`config.mk`:
```
export PLATFORM = ihp-sg13g2
export DESIGN_NAME = stream_reduce
export DESIGN_NICKNAME = d
export VERILOG_FILES = /design/src/rtl/stream_pkg.sv /design/src/rtl/stream_reduce_acc.sv /design/src/rtl/stream_reduce.sv
export SDC_FILE = /design/constraint.sdc
export NUM_CORES = 1
export LEC_CHECK = 0
export BUFFER_PORTS_ARGS = -buffer_cell sg13g2_buf_2
export CORE_ASPECT_RATIO = 1.1
export CORE_UTILIZATION = 35
export CTS_BUF_LIST = sg13g2_buf_2 sg13g2_buf_4 sg13g2_buf_8
export DETAILED_ROUTE_END_ITERATION = 8
export SLEW_MARGIN = 5
export SYNTH_ARGS = -nofsm -noshare
export SYNTH_HDL_FRONTEND = slang
export SYNTH_SLANG_ARGS = --single-unit
```
`constraint.sdc`:
```
create_clock -name _clock -period 2.6 [get_ports _clock]
set_clock_uncertainty 0.1 [all_clocks]
set_input_delay 0.39 -clock _clock [delete_from_list [all_inputs] [get_ports _clock]]
set_output_delay 0.39 -clock _clock [all_outputs]
set_load 0.03 [all_outputs]
```
`src/rtl/stream_pkg.sv`:
```
// Shared types and init-value helpers for the stream reduction block.
package stream_pkg;

  typedef enum logic [1:0] {
    StIdle   = 2'd0,
    StRun    = 2'd1,
    StResult = 2'd2
  } state_e;

  // Widest data word the init helpers cover.
  localparam int unsigned MaxWidth = 64;

  // Largest signed value of a w-bit word, zero-extended to MaxWidth.
  function automatic logic [MaxWidth-1:0] smax_init(int unsigned w);
    return (64'd1 << (w - 1)) - 64'd1;
  endfunction

  // Smallest signed value of a w-bit word, zero-extended to MaxWidth.
  function automatic logic [MaxWidth-1:0] smin_init(int unsigned w);
    return 64'd1 << (w - 1);
  endfunction

endpackage

```
`src/rtl/stream_reduce_acc.sv`:
```
// Sum / count / min / max accumulator with synchronous clear and beat enable.
module stream_reduce_acc
  import stream_pkg::*;
#(
  parameter int unsigned WIDTH     = 32,
  parameter int unsigned CNT_WIDTH = 32
) (
  input  logic                        clk_i,
  input  logic                        rst_ni,
  input  logic                        clear_i,
  input  logic                        enable_i,
  input  logic signed [WIDTH-1:0]     data_i,
  output logic signed [WIDTH-1:0]     sum_o,
  output logic        [CNT_WIDTH-1:0] count_o,
  output logic signed [WIDTH-1:0]     min_o,
  output logic signed [WIDTH-1:0]     max_o
);

  localparam logic [MaxWidth-1:0]  MinFull = smax_init(WIDTH);
  localparam logic [MaxWidth-1:0]  MaxFull = smin_init(WIDTH);
  // min starts at the largest value and max at the smallest, so the first beat wins both.
  localparam logic [WIDTH-1:0]     MinInit = MinFull[WIDTH-1:0];
  localparam logic [WIDTH-1:0]     MaxInit = MaxFull[WIDTH-1:0];
  localparam logic [CNT_WIDTH-1:0] CntOne  = {{(CNT_WIDTH-1){1'b0}}, 1'b1};

  logic signed [WIDTH-1:0]     sum_q, min_q, max_q;
  logic        [CNT_WIDTH-1:0] count_q;

  // Accumulator registers: reset to zero, clear to init values, fold in enabled beats.
  always_ff @(posedge clk_i) begin
    if (!rst_ni) begin
      sum_q   <= '0;
      count_q <= '0;
      min_q   <= '0;
      max_q   <= '0;
    end else if (clear_i) begin
      sum_q   <= '0;
      count_q <= '0;
      min_q   <= MinInit;
      max_q   <= MaxInit;
    end else if (enable_i) begin
      sum_q <= sum_q + data_i;
      if (count_q != '1) begin
        count_q <= count_q + CntOne;
      end
      if (data_i < min_q) begin
        min_q <= data_i;
      end
      if (data_i > max_q) begin
        max_q <= data_i;
      end
    end
  end

  assign sum_o   = sum_q;
  assign count_o = count_q;
  assign min_o   = min_q;
  assign max_o   = max_q;

endmodule

```
`src/rtl/stream_reduce.sv`:
```
// Stream reduction: consumes beats from an upstream generator until done, then
// presents sum, count, min and max with a valid/ready handshake.
module stream_reduce
  import stream_pkg::*;
#(
  parameter int unsigned WIDTH     = 32,
  parameter int unsigned CNT_WIDTH = 32
) (
  input  logic                        _clock,
  input  logic                        _reset,
  input  logic                        _start,
  input  logic                        in_valid,
  input  logic signed [WIDTH-1:0]     in_data,
  input  logic                        in_done,
  output logic                        in_ready,
  input  logic                        _ready,
  output logic                        _valid,
  output logic                        _done,
  output logic signed [WIDTH-1:0]     _out0,
  output logic        [CNT_WIDTH-1:0] _out1,
  output logic signed [WIDTH-1:0]     _out2,
  output logic signed [WIDTH-1:0]     _out3
);

  state_e state_q, state_d;
  logic   acc_clear, acc_en;

  // State register with synchronous active-low reset.
  always_ff @(posedge _clock) begin
    if (!_reset) begin
      state_q <= StIdle;
    end else begin
      state_q <= state_d;
    end
  end

  // Next-state and handshake outputs; start is honoured only from idle.
  always_comb begin
    state_d   = state_q;
    in_ready  = 1'b0;
    _valid    = 1'b0;
    _done     = 1'b0;
    acc_clear = 1'b0;
    acc_en    = 1'b0;
    unique case (state_q)
      StIdle: begin
        if (_start) begin
          state_d   = StRun;
          acc_clear = 1'b1;
        end
      end
      StRun: begin
        in_ready = 1'b1;
        // A beat arriving with done is still folded in.
        acc_en   = in_valid;
        if (in_done) begin
          state_d = StResult;
        end
      end
      StResult: begin
        _valid = 1'b1;
        _done  = 1'b1;
        if (_ready) begin
          state_d = StIdle;
        end
      end
      default: state_d = StIdle;
    endcase
  end

  stream_reduce_acc #(
    .WIDTH     (WIDTH),
    .CNT_WIDTH (CNT_WIDTH)
  ) u_acc (
    .clk_i    (_clock),
    .rst_ni   (_reset),
    .clear_i  (acc_clear),
    .enable_i (acc_en),
    .data_i   (in_data),
    .sum_o    (_out0),
    .count_o  (_out1),
    .min_o    (_out2),
    .max_o    (_out3)
  );

endmodule

```
# ---- After elaboration in Yosys (flattened, before gate mapping)
# Index checks and enable logic that the tools add are counted.
dict set report word_totals {
  regBits 130
  in_bits 38
  out_inout_bits 131
  elab_cells 44
}
dict set report classes {
  add_sub_neg 2
  magnitude_cmp 2
  eq_ne 6
  muxes 15
  bitwise_logic 1
  n_reduce_logical 11
}
# op n
set op_table {}
lappend op_table {{two-way mux 32 bit} 3}
lappend op_table {{two-way mux 31 bit} 3}
lappend op_table {{adder 32 x 1 -> 32 bit, second input constant} 1}
lappend op_table {{adder 32 bit} 1}
lappend op_table {{> comparator 32 bit} 1}
lappend op_table {{< comparator 32 bit} 1}
lappend op_table {{inequality test 32 bit, second input constant} 1}
lappend op_table {{AND reduction 2 bit} 5}
lappend op_table {{two-way mux 2 bit} 3}
lappend op_table {{inequality test 2 bit, second input constant} 3}
lappend op_table {{one-hot mux 2 bit (3 select lines)} 1}
lappend op_table {{nonzero test 2 bit} 3}
lappend op_table {{two-way mux 1 bit} 5}
lappend op_table {{AND reduction 3 bit} 1}
lappend op_table {{== test 2 x 1 -> 1 bit, second input constant} 1}
lappend op_table {{== test 2 bit, second input constant} 1}
lappend op_table {{zero test 2 bit} 1}
lappend op_table {{OR reduction 2 bit} 1}
lappend op_table {{NOT 1 bit} 1}

# ---- Logic depth before layout (Yosys ltp)
# Gate-level depths: netlist of the first run.
dict set report depth {
  ltp_word 4
  mapped_depth 16
  ltp_nobuf 13
}

# ---- Hierarchy
# Synthesis of the first run repeated with hierarchy kept, for this count alone.
dict set report unflattened {
  hier_cells 1186
  area_unflattened_um2 16361.7
}
# module instances cells_each area_each_um2 seq_area_each_um2
set by_module_without_submodules {}
lappend by_module_without_submodules {stream_reduce_acc 1 1170 16145.8 6270.6}
lappend by_module_without_submodules {stream_reduce 1 16 215.9 98.0}

# ---- Worst setup path after synthesis of the first run
# No wires, ideal clock.
dict set report synth_timing {
  path_kind {input to register}
  startpoint {input port in_data[0]}
  endpoint {register u_acc.sum_q[30], in the netlist u_acc.sum_o[30]}
  setup_time_ns 0.120
  arrival_ns 2.049
  required_ns 2.380
  setup_slack_ns 0.331
  stages 16
  path_buffers 3
  path_cell_list {buf_8 -> and2_2 -> a221oi_1 -> or2_1 -> a21oi_2 -> nand3_1 -> and4_1 -> buf_4 -> nor4_2 -> nor2_2 -> a221oi_1 -> buf_2 -> a21o_2 -> nand4_1 -> xnor2_1 -> nor2_2}
}
dict set report synth_via {
  elab_chain_len 1
}
# element line
set synth_rtl {}
lappend synth_rtl {{start, declared} stream_reduce.sv:13} ;# input logic signed [WIDTH-1:0] in_data,
lappend synth_rtl {{adder 32 bit} stream_reduce_acc.sv:42} ;# sum_q <= sum_q + data_i;
lappend synth_rtl {{end signal, assigned} stream_reduce_acc.sv:42}
lappend synth_rtl {{end, declared} stream_reduce_acc.sv:26} ;# logic signed [WIDTH-1:0] sum_q, min_q, max_q;
# Every way passes these cells.
# A chain may end at the register's enable or synchronous reset.

# ---- Worst setup path in the final report of the first run
dict set report layout_timing {
  startpoint {register u_acc.sum_q[11], in the netlist u_acc.sum_o[11]}
  endpoint {register u_acc.sum_q[31], in the netlist u_acc.sum_o[31]}
}
dict set report layout_via {
  elab_chain_len 1
}
# element line
set layout_rtl {}
lappend layout_rtl {{adder 32 bit} stream_reduce_acc.sv:42}
# Every way passes these cells.

==> impl_results.md, run 1 <==
- Outcome: complete, but fails checks
- Failing checks: max-fanout violations
- CTS tree: built
- Syn Area/Cell: 14.3 um2
- R2r setup slk: 0.20 ns
- Num CTS Buffers: 49
- Wire length on Metal3: 17.1 mm
- Yosys synthesis warning count: 1
- Top_reg_cell synth: dfrbpq_1
- Commonest cells in the netlist: nor2_1 (157), dfrbpq_1 (130), a21oi_1 (102), o21ai_1 (93), nand2_1 (74)
- Startpoint types: flop
- Vias in the first global route: 8455
- Pwr Density: 289 nW/um2
- Reg clk slew, reported paths: 0.03 ns
- Port buffer count: 168
- Core area: 44400 um2
- Worst EP arrival: 2.49 ns
- Reg-to-reg startpoint: u_acc.sum_o[11]$_SDFFE_PP0P_
- Layout cell share with drive strength beyond 1: 0.168
- Post-route DRC violation count: 0
- Layout Nets: 1520
- Drt total wl: 38.3 mm
- Crit Path Max Fanout: 6
- DR WL Metal4: 942 um
- Critical Path Start: u_acc.sum_o[11]$_SDFFE_PP0P_
- Leakage: 1640 nW
- Max Buffers Root-to-Sink: 3
- Period utilization: 0.925
- Synth area leaders: dfrbpq_1 (40%), nor2_1 (7.2%), xnor2_1 (6.1%)
- CP Data Required Time: 2.69 ns
- Overflow after GRT: 0
- RSZ-0062 raised after global routing: false
- Metal4 usage: 0.000216
- Post-CTS Setup Bufs: 0
- Synth top area share: 0.401
- Hold slack: 0.183 ns
- #FFs+latches synth: 130
- Root Driver: buf_8
- Sequential element share of the synthesized area: 0.401
- Vias per inst: 5.67
- Die height: 258 um
- Initial DRC count: 462
- Top Usage Layer GRT: Metal2
- Routed wire per std cell: 25.8 um
- Antenna-violating nets left: 0
- Initial DRT Pass Iterations: 4
- Final Slew Violations: 0
- Hold Fails Final Rpt: 0
- Final setup violation count: 0
- Post-layout util: 0.435
- Synth cell types: 40
- Row count: 58
- First-pass GRT wire length: 58.1 mm
- Max-fanout violation count: 1
- Hold bufs inserted after CTS: 0
- Largest net degree at the start of global routing: 17
- Tapcells: 0
- Critical path class: flop to flop
- H-tree levels: 5
- Post-Synthesis Cells: 1109
- Worst-Margin Slew: 0.522 ns
- Fin Setup TNS: 0 ns
- Max Fclk: 416 MHz
- Min-Delay Startpoint: _start
- Total global routing track utilization: 0.0818
- Relative slew slack: 0.792
- Final min period: 2.40 ns
- Number of I/O pins: 169
- Worst hold path type: input port to flop
- Die X: 238 um
- DR vias: 8397
- Antenna violations before repair: 0
- Max-cap viol count: 0
- Count leader, synth: nor2_1
- Metal3 usage: 0.129
- Metal2 WL: 20.2 mm
- CTS Sinks: 130
- RD Place Congestion: 0.552
- Later-pin clock latency in the skew report: 0.31 ns
- Synth area leader: dfrbpq_1
- Worst Setup End Kind: flop
- Worst ir drop on vdd: 10.6 mV
- Post-Syn Area: 15900 um2
- Starting density of the core: 0.357
- Diodes inserted: 0
- DIE AREA: 61500 um2
- Metal2 Track Usage GR: 0.207
- DP Wirelength: 30.7 mm
- Area delta synth->final: 21.8%
-- cell usage in the layout, fill, tap and decap left out --
cell type,n
nand3_1,41
buf_4,5
mux2_1,2
dfrbpq_1,130
or4_1,2
a21oi_2,1
nand2_2,2
or4_2,1
or3_1,4
nor2_1,157
inv_2,1
o21ai_1,93
nor3_1,35
a221oi_1,18
nor4_2,1
nor2b_1,32
xnor2_1,67
and2_1,20
buf_1,92
xor2_1,41
and4_1,5
a21o_1,4
nor2_2,5
a21o_2,1
nand4_1,18
nand3b_1,4
buf_8,51
buf_2,177
inv_1,50
nand2b_1,72
and2_2,1
or2_2,3
nand2_1,74
tiehi,130
or2_1,9
a21oi_1,102
a22oi_1,12
nor4_1,13
and3_1,6
-- final timing paths --
check / to / cells past startpoint
hold reg to reg: state_q[0]$_SDFFE_PN0P_ / 1
setup / recovery: u_acc.sum_o[31]$_SDFFE_PP0P_ / 14
hold / removal: state_q[0]$_SDFFE_PN0P_ / 3
setup reg to reg: u_acc.sum_o[31]$_SDFFE_PP0P_ / 14
-- layout make-up --
type	instances	area, um2
fill	2851	25100
multi-input combinational	846	8190
sequential	130	6370
timing repair buffer	276	2390
clock buffer	49	1160
tie	130	943
inverter	49	269
clock inverter	2	10.9
-- sequential cells by signal, indices dropped and copies added, names as in the netlist --
signal / cells
state_q: 2
u_acc.count_o: 32
u_acc.max_o: 32
u_acc.min_o: 32
u_acc.sum_o: 32
-- where the power goes --
group | switching, W | internal (W)
Clock | 0.000700 | 0.00138
Sequential | 0.0000607 | 0.00281
Combinational | 0.000394 | 0.000232
Total | 0.00116 | 0.00442
-- cell families (layout without fill, tap and decap cells) --
group,count (synthesis),after routing,synth area share
muxes,2,2,0.00229
AOI/OAI and AO/OA,231,231,0.141
DFF,130,130,0.401
xor gates and xnor gates,108,108,0.0988
other,1,130,0.000457
buffers and inverters,132,376,0.0822
and+or+nand+nor,505,505,0.274
-- worst max-delay path: stages, from the launching register on --
cell	delay [ns]
dfrbpq_1	0.26
xor2_1	0.14
nand4_1	0.21
nor2_2	0.11
and2_1	0.11
a22oi_1	0.07
and4_1	0.17
nor4_2	0.20
buf_1	0.15
nor4_1	0.06
nor4_1	0.21
o21ai_1	0.12
nand4_1	0.07
nor2b_1	0.13
mux2_1	0.18
-- what timing repair did --
action	4_1_cts	5_1_grt
hold endpoints to repair	0	0
endpoints found under the setup margin	0	4
gates resized for setup	0	2
-- per-layer routing --
| metal | vias up | part of all wire |
|---|---|---|
| Metal3 | 192 | 0.45 |
| Metal4 | 0 | 0.025 |
| Metal5 | - | 0 |
| Metal2 | 3776 | 0.53 |
| Metal1 | 4429 | - |
-- per-stage QoR --
step	instance area, um2	worst slack (ns)	instances	power [W]
floorplan	16800	0.331	1238	0.00332
global placement	18100	-0.0316	1429	0.00351
detailed placement	18200	-0.166	1431	0.00352
CTS	19300	0.144	1482	0.00562
global route	19300	0.00170	1482	0.00579
finish	19300	0.196	1482	0.00558
Power figures use the tool's default switching activity.
==> inputs of run 2 (changes only) <==
- CTS_BUF_LIST: sg13g2_buf_2 sg13g2_buf_4 sg13g2_buf_8 -> sg13g2_buf_16
==> impl_results.md, run 2 (same netlist as run 1, synthesis figures left out) <==
- Outcome: complete, but fails checks
- Failing checks: max-fanout violations
- Die X: 238 um (unchanged)
- Core area: 44400 um2 (unchanged)
- Port buffer count: 168 (unchanged)
- Relative slew slack: 0.795 (+0.00305)
- Placed Cells: 1431 (unchanged)
- Row count: 58 (unchanged)
- Most common cell after layout, fill and taps aside: buf_2
- Vias in the first global route: 8480 (+0.30%)
- Worst-Margin Slew: 0.514 ns (-0.00764 ns)
- Largest net degree at the start of global routing: 17 (unchanged)
- Vias per inst: 5.70 (+0.63%)
- Startpoint types: input port
- Layout Nets: 1521 (+0.066%)
- Most frequent cells in the layout: buf_2 (177), nor2_1 (157), dfrbpq_1 (130), tiehi (130), a21oi_1 (102)
- Delay-heaviest family, CP: simple AND/OR/NAND/NOR gates
- Drt total wl: 38.6 mm (+0.81%)
- Antenna-violating nets left: 0 (unchanged)
- Critical path class: input port to flop
- Worst EP arrival: 2.48 ns (about the same)
- Leakage: 1610 nW (-2.0%)
- Min-Delay Startpoint: state_q[1]$_SDFFE_PN0P_
- Worst Setup End Kind: flop
- H-tree levels: 5 (unchanged)
- DR vias: 8456 (+0.70%)
- Hold Fails Final Rpt: 0 (unchanged)
- Antenna violations before repair: 0 (unchanged)
- Final setup violation count: 0 (unchanged)
- Root Driver: buf_16
- CP max stage cell: nor4_1
- Period utilization: 0.932 (+0.00746)
- CTS tree: built
- DP Wirelength: 30.7 mm (unchanged)
- DR WL Metal4: 1.25 mm (+33%)
- Starting density of the core: 0.357 (unchanged)
- DIE AREA: 61500 um2 (unchanged)
- Overflow after GRT: 0 (unchanged)
- Worst path buffer plus inverter count: 5 (+4)
- Die height: 258 um (unchanged)
- Post-route DRC violation count: 0 (unchanged)
- Metal2 WL: 20.2 mm (-0.28%)
- Number of I/O pins: 169 (unchanged)
- Area delta synth->final: 28.6%
- Initial DRC count: 432 (-6.5%)
- Max Fclk: 413 MHz (-0.80%)
- Hold slack: 0.200 ns (+0.0169 ns)
- Worst hold path type: flop to flop
- Reg clk slew, reported paths: 0.02 ns (about the same)
- Max-cap viol count: 0 (unchanged)
- Max incr delay on CP: 0.21 ns (-0.05 ns)
- Pwr Density: 351 nW/um2 (+22%)
- Critical Path Start: in_data[18]
- Worst-path cell chain: buf_2 -> buf_1 -> nor2_1 -> nor4_1 -> nand4_1 -> nor2_1 -> a22oi_1 -> o21ai_1 -> a21oi_1 -> o21ai_1 -> a21oi_1 -> nor3_1 -> buf_4 -> buf_1 -> buf_1 -> nand2b_1 -> a21oi_1
- Wire length on Metal3: 17.2 mm (+0.31%)
- Final Slew Violations: 0 (unchanged)
- Initial DRT Pass Iterations: 5 (+1)
- Crit Path Max Fanout: 8 (+2)
- Reg-to-reg startpoint: u_acc.sum_o[11]$_SDFFE_PP0P_
- Max-fanout violation count: 1 (unchanged)
- Final min period: 2.42 ns (+0.0194 ns)
- Routed wire per std cell: 26.0 um (+0.74%)
- Diodes inserted: 0 (unchanged)
- Cell Count, Final, Fillers Out: 1483 (+0.067%)
- CTS Sinks: 130 (unchanged)
- CP Data Required Time: 2.66 ns (-0.03 ns)
- Total global routing track utilization: 0.0821 (+0.000344)
- Num CTS Buffers: 49 (unchanged)
- First-pass GRT wire length: 58.2 mm (+0.20%)
- Tapcells: 0 (unchanged)
- RSZ-0062 raised after global routing: false
- Max Buffers Root-to-Sink: 3 (unchanged)
- Hold bufs inserted after CTS: 0 (unchanged)
- RD Place Congestion: 0.552 (unchanged)
- Layout cell share with drive strength beyond 1: 0.169 (+0.00124)
- Later-pin clock latency in the skew report: 0.30 ns (about the same)
- Worst ir drop on vdd: 12.4 mV (+16%)
==> run 2: cell count changes in the layout (fill, tap and decap cells not counted), sizes merged <==
cell  change
buf       +1
==> run 2: repair_timing <==
action                     CTS  global route
resized for setup            0             5
setup endpoints to repair    0             4
setup buffers                0             1
==> run 2: where the power goes <==
part           internal [W]  switching [W]
Combinational      0.000233       0.000395
Sequential          0.00282      0.0000612
Clock               0.00273       0.000927
==> run 2: area by class of cell <==
| cell class | count | area, um2 |
|---|---|---|
| clock inverters | 2 | 10.9 |
| multi-input cells | 846 | 8190 |
| flip-flops and latches | 130 | 6370 |
| repair buffers | 277 | 2410 |
| inverters | 49 | 269 |
| clock buffers | 49 | 2220 |
| tie cells | 130 | 943 |
| fillers | 2763 | 24000 |
==> run 2: worst reg2reg max path, delay by kind of cell (launching register included) <==
kind,cells,stage delay [ns]
muxes,1,0.18
AOI/OAI and AO/OA,2,0.20
xor gates and xnor gates,1,0.14
DFF,1,0.26
and+or+nand+nor,9,1.27
buffers and inverters,1,0.15
==> run 2: stage by stage <==
stage / util / worst slack (ns) / cell area (um2) / TNS (ns) / power [W]
6_report: 0.460 / 0.177 / 20400 / 0 / 0.00716
5_1_grt: 0.460 / 0.00787 / 20400 / 0 / 0.00739
4_1_cts: 0.459 / 0.125 / 20400 / 0 / 0.00720
3_5_place_dp: 0.409 / -0.166 / 18200 / -1.43 / 0.00352
3_3_place_gp: 0.409 / -0.0316 / 18100 / -0.147 / 0.00351
2_1_floorplan: - / 0.331 / 16800 / 0 / 0.00332
==> run 2: final timing paths <==
check             slack [ns]                            to  cells after the start
setup / recovery        0.18   u_acc.max_o[3]$_SDFFE_PP0P_                     17
hold / removal          0.20       state_q[0]$_SDFFE_PN0P_                      1
setup reg to reg        0.19  u_acc.sum_o[31]$_SDFFE_PP0P_                     14
hold reg to reg         0.20       state_q[0]$_SDFFE_PN0P_                      1
==> run 2: per-layer routing <==
layer | part of all wire | global-route usage | vias up
Metal5 | 0 | 0 | -
Metal4 | 0.033 | 0.000216 | 0
Metal3 | 0.44 | 0.131 | 194
Metal2 | 0.52 | 0.206 | 3833
Metal1 | - | - | 4429
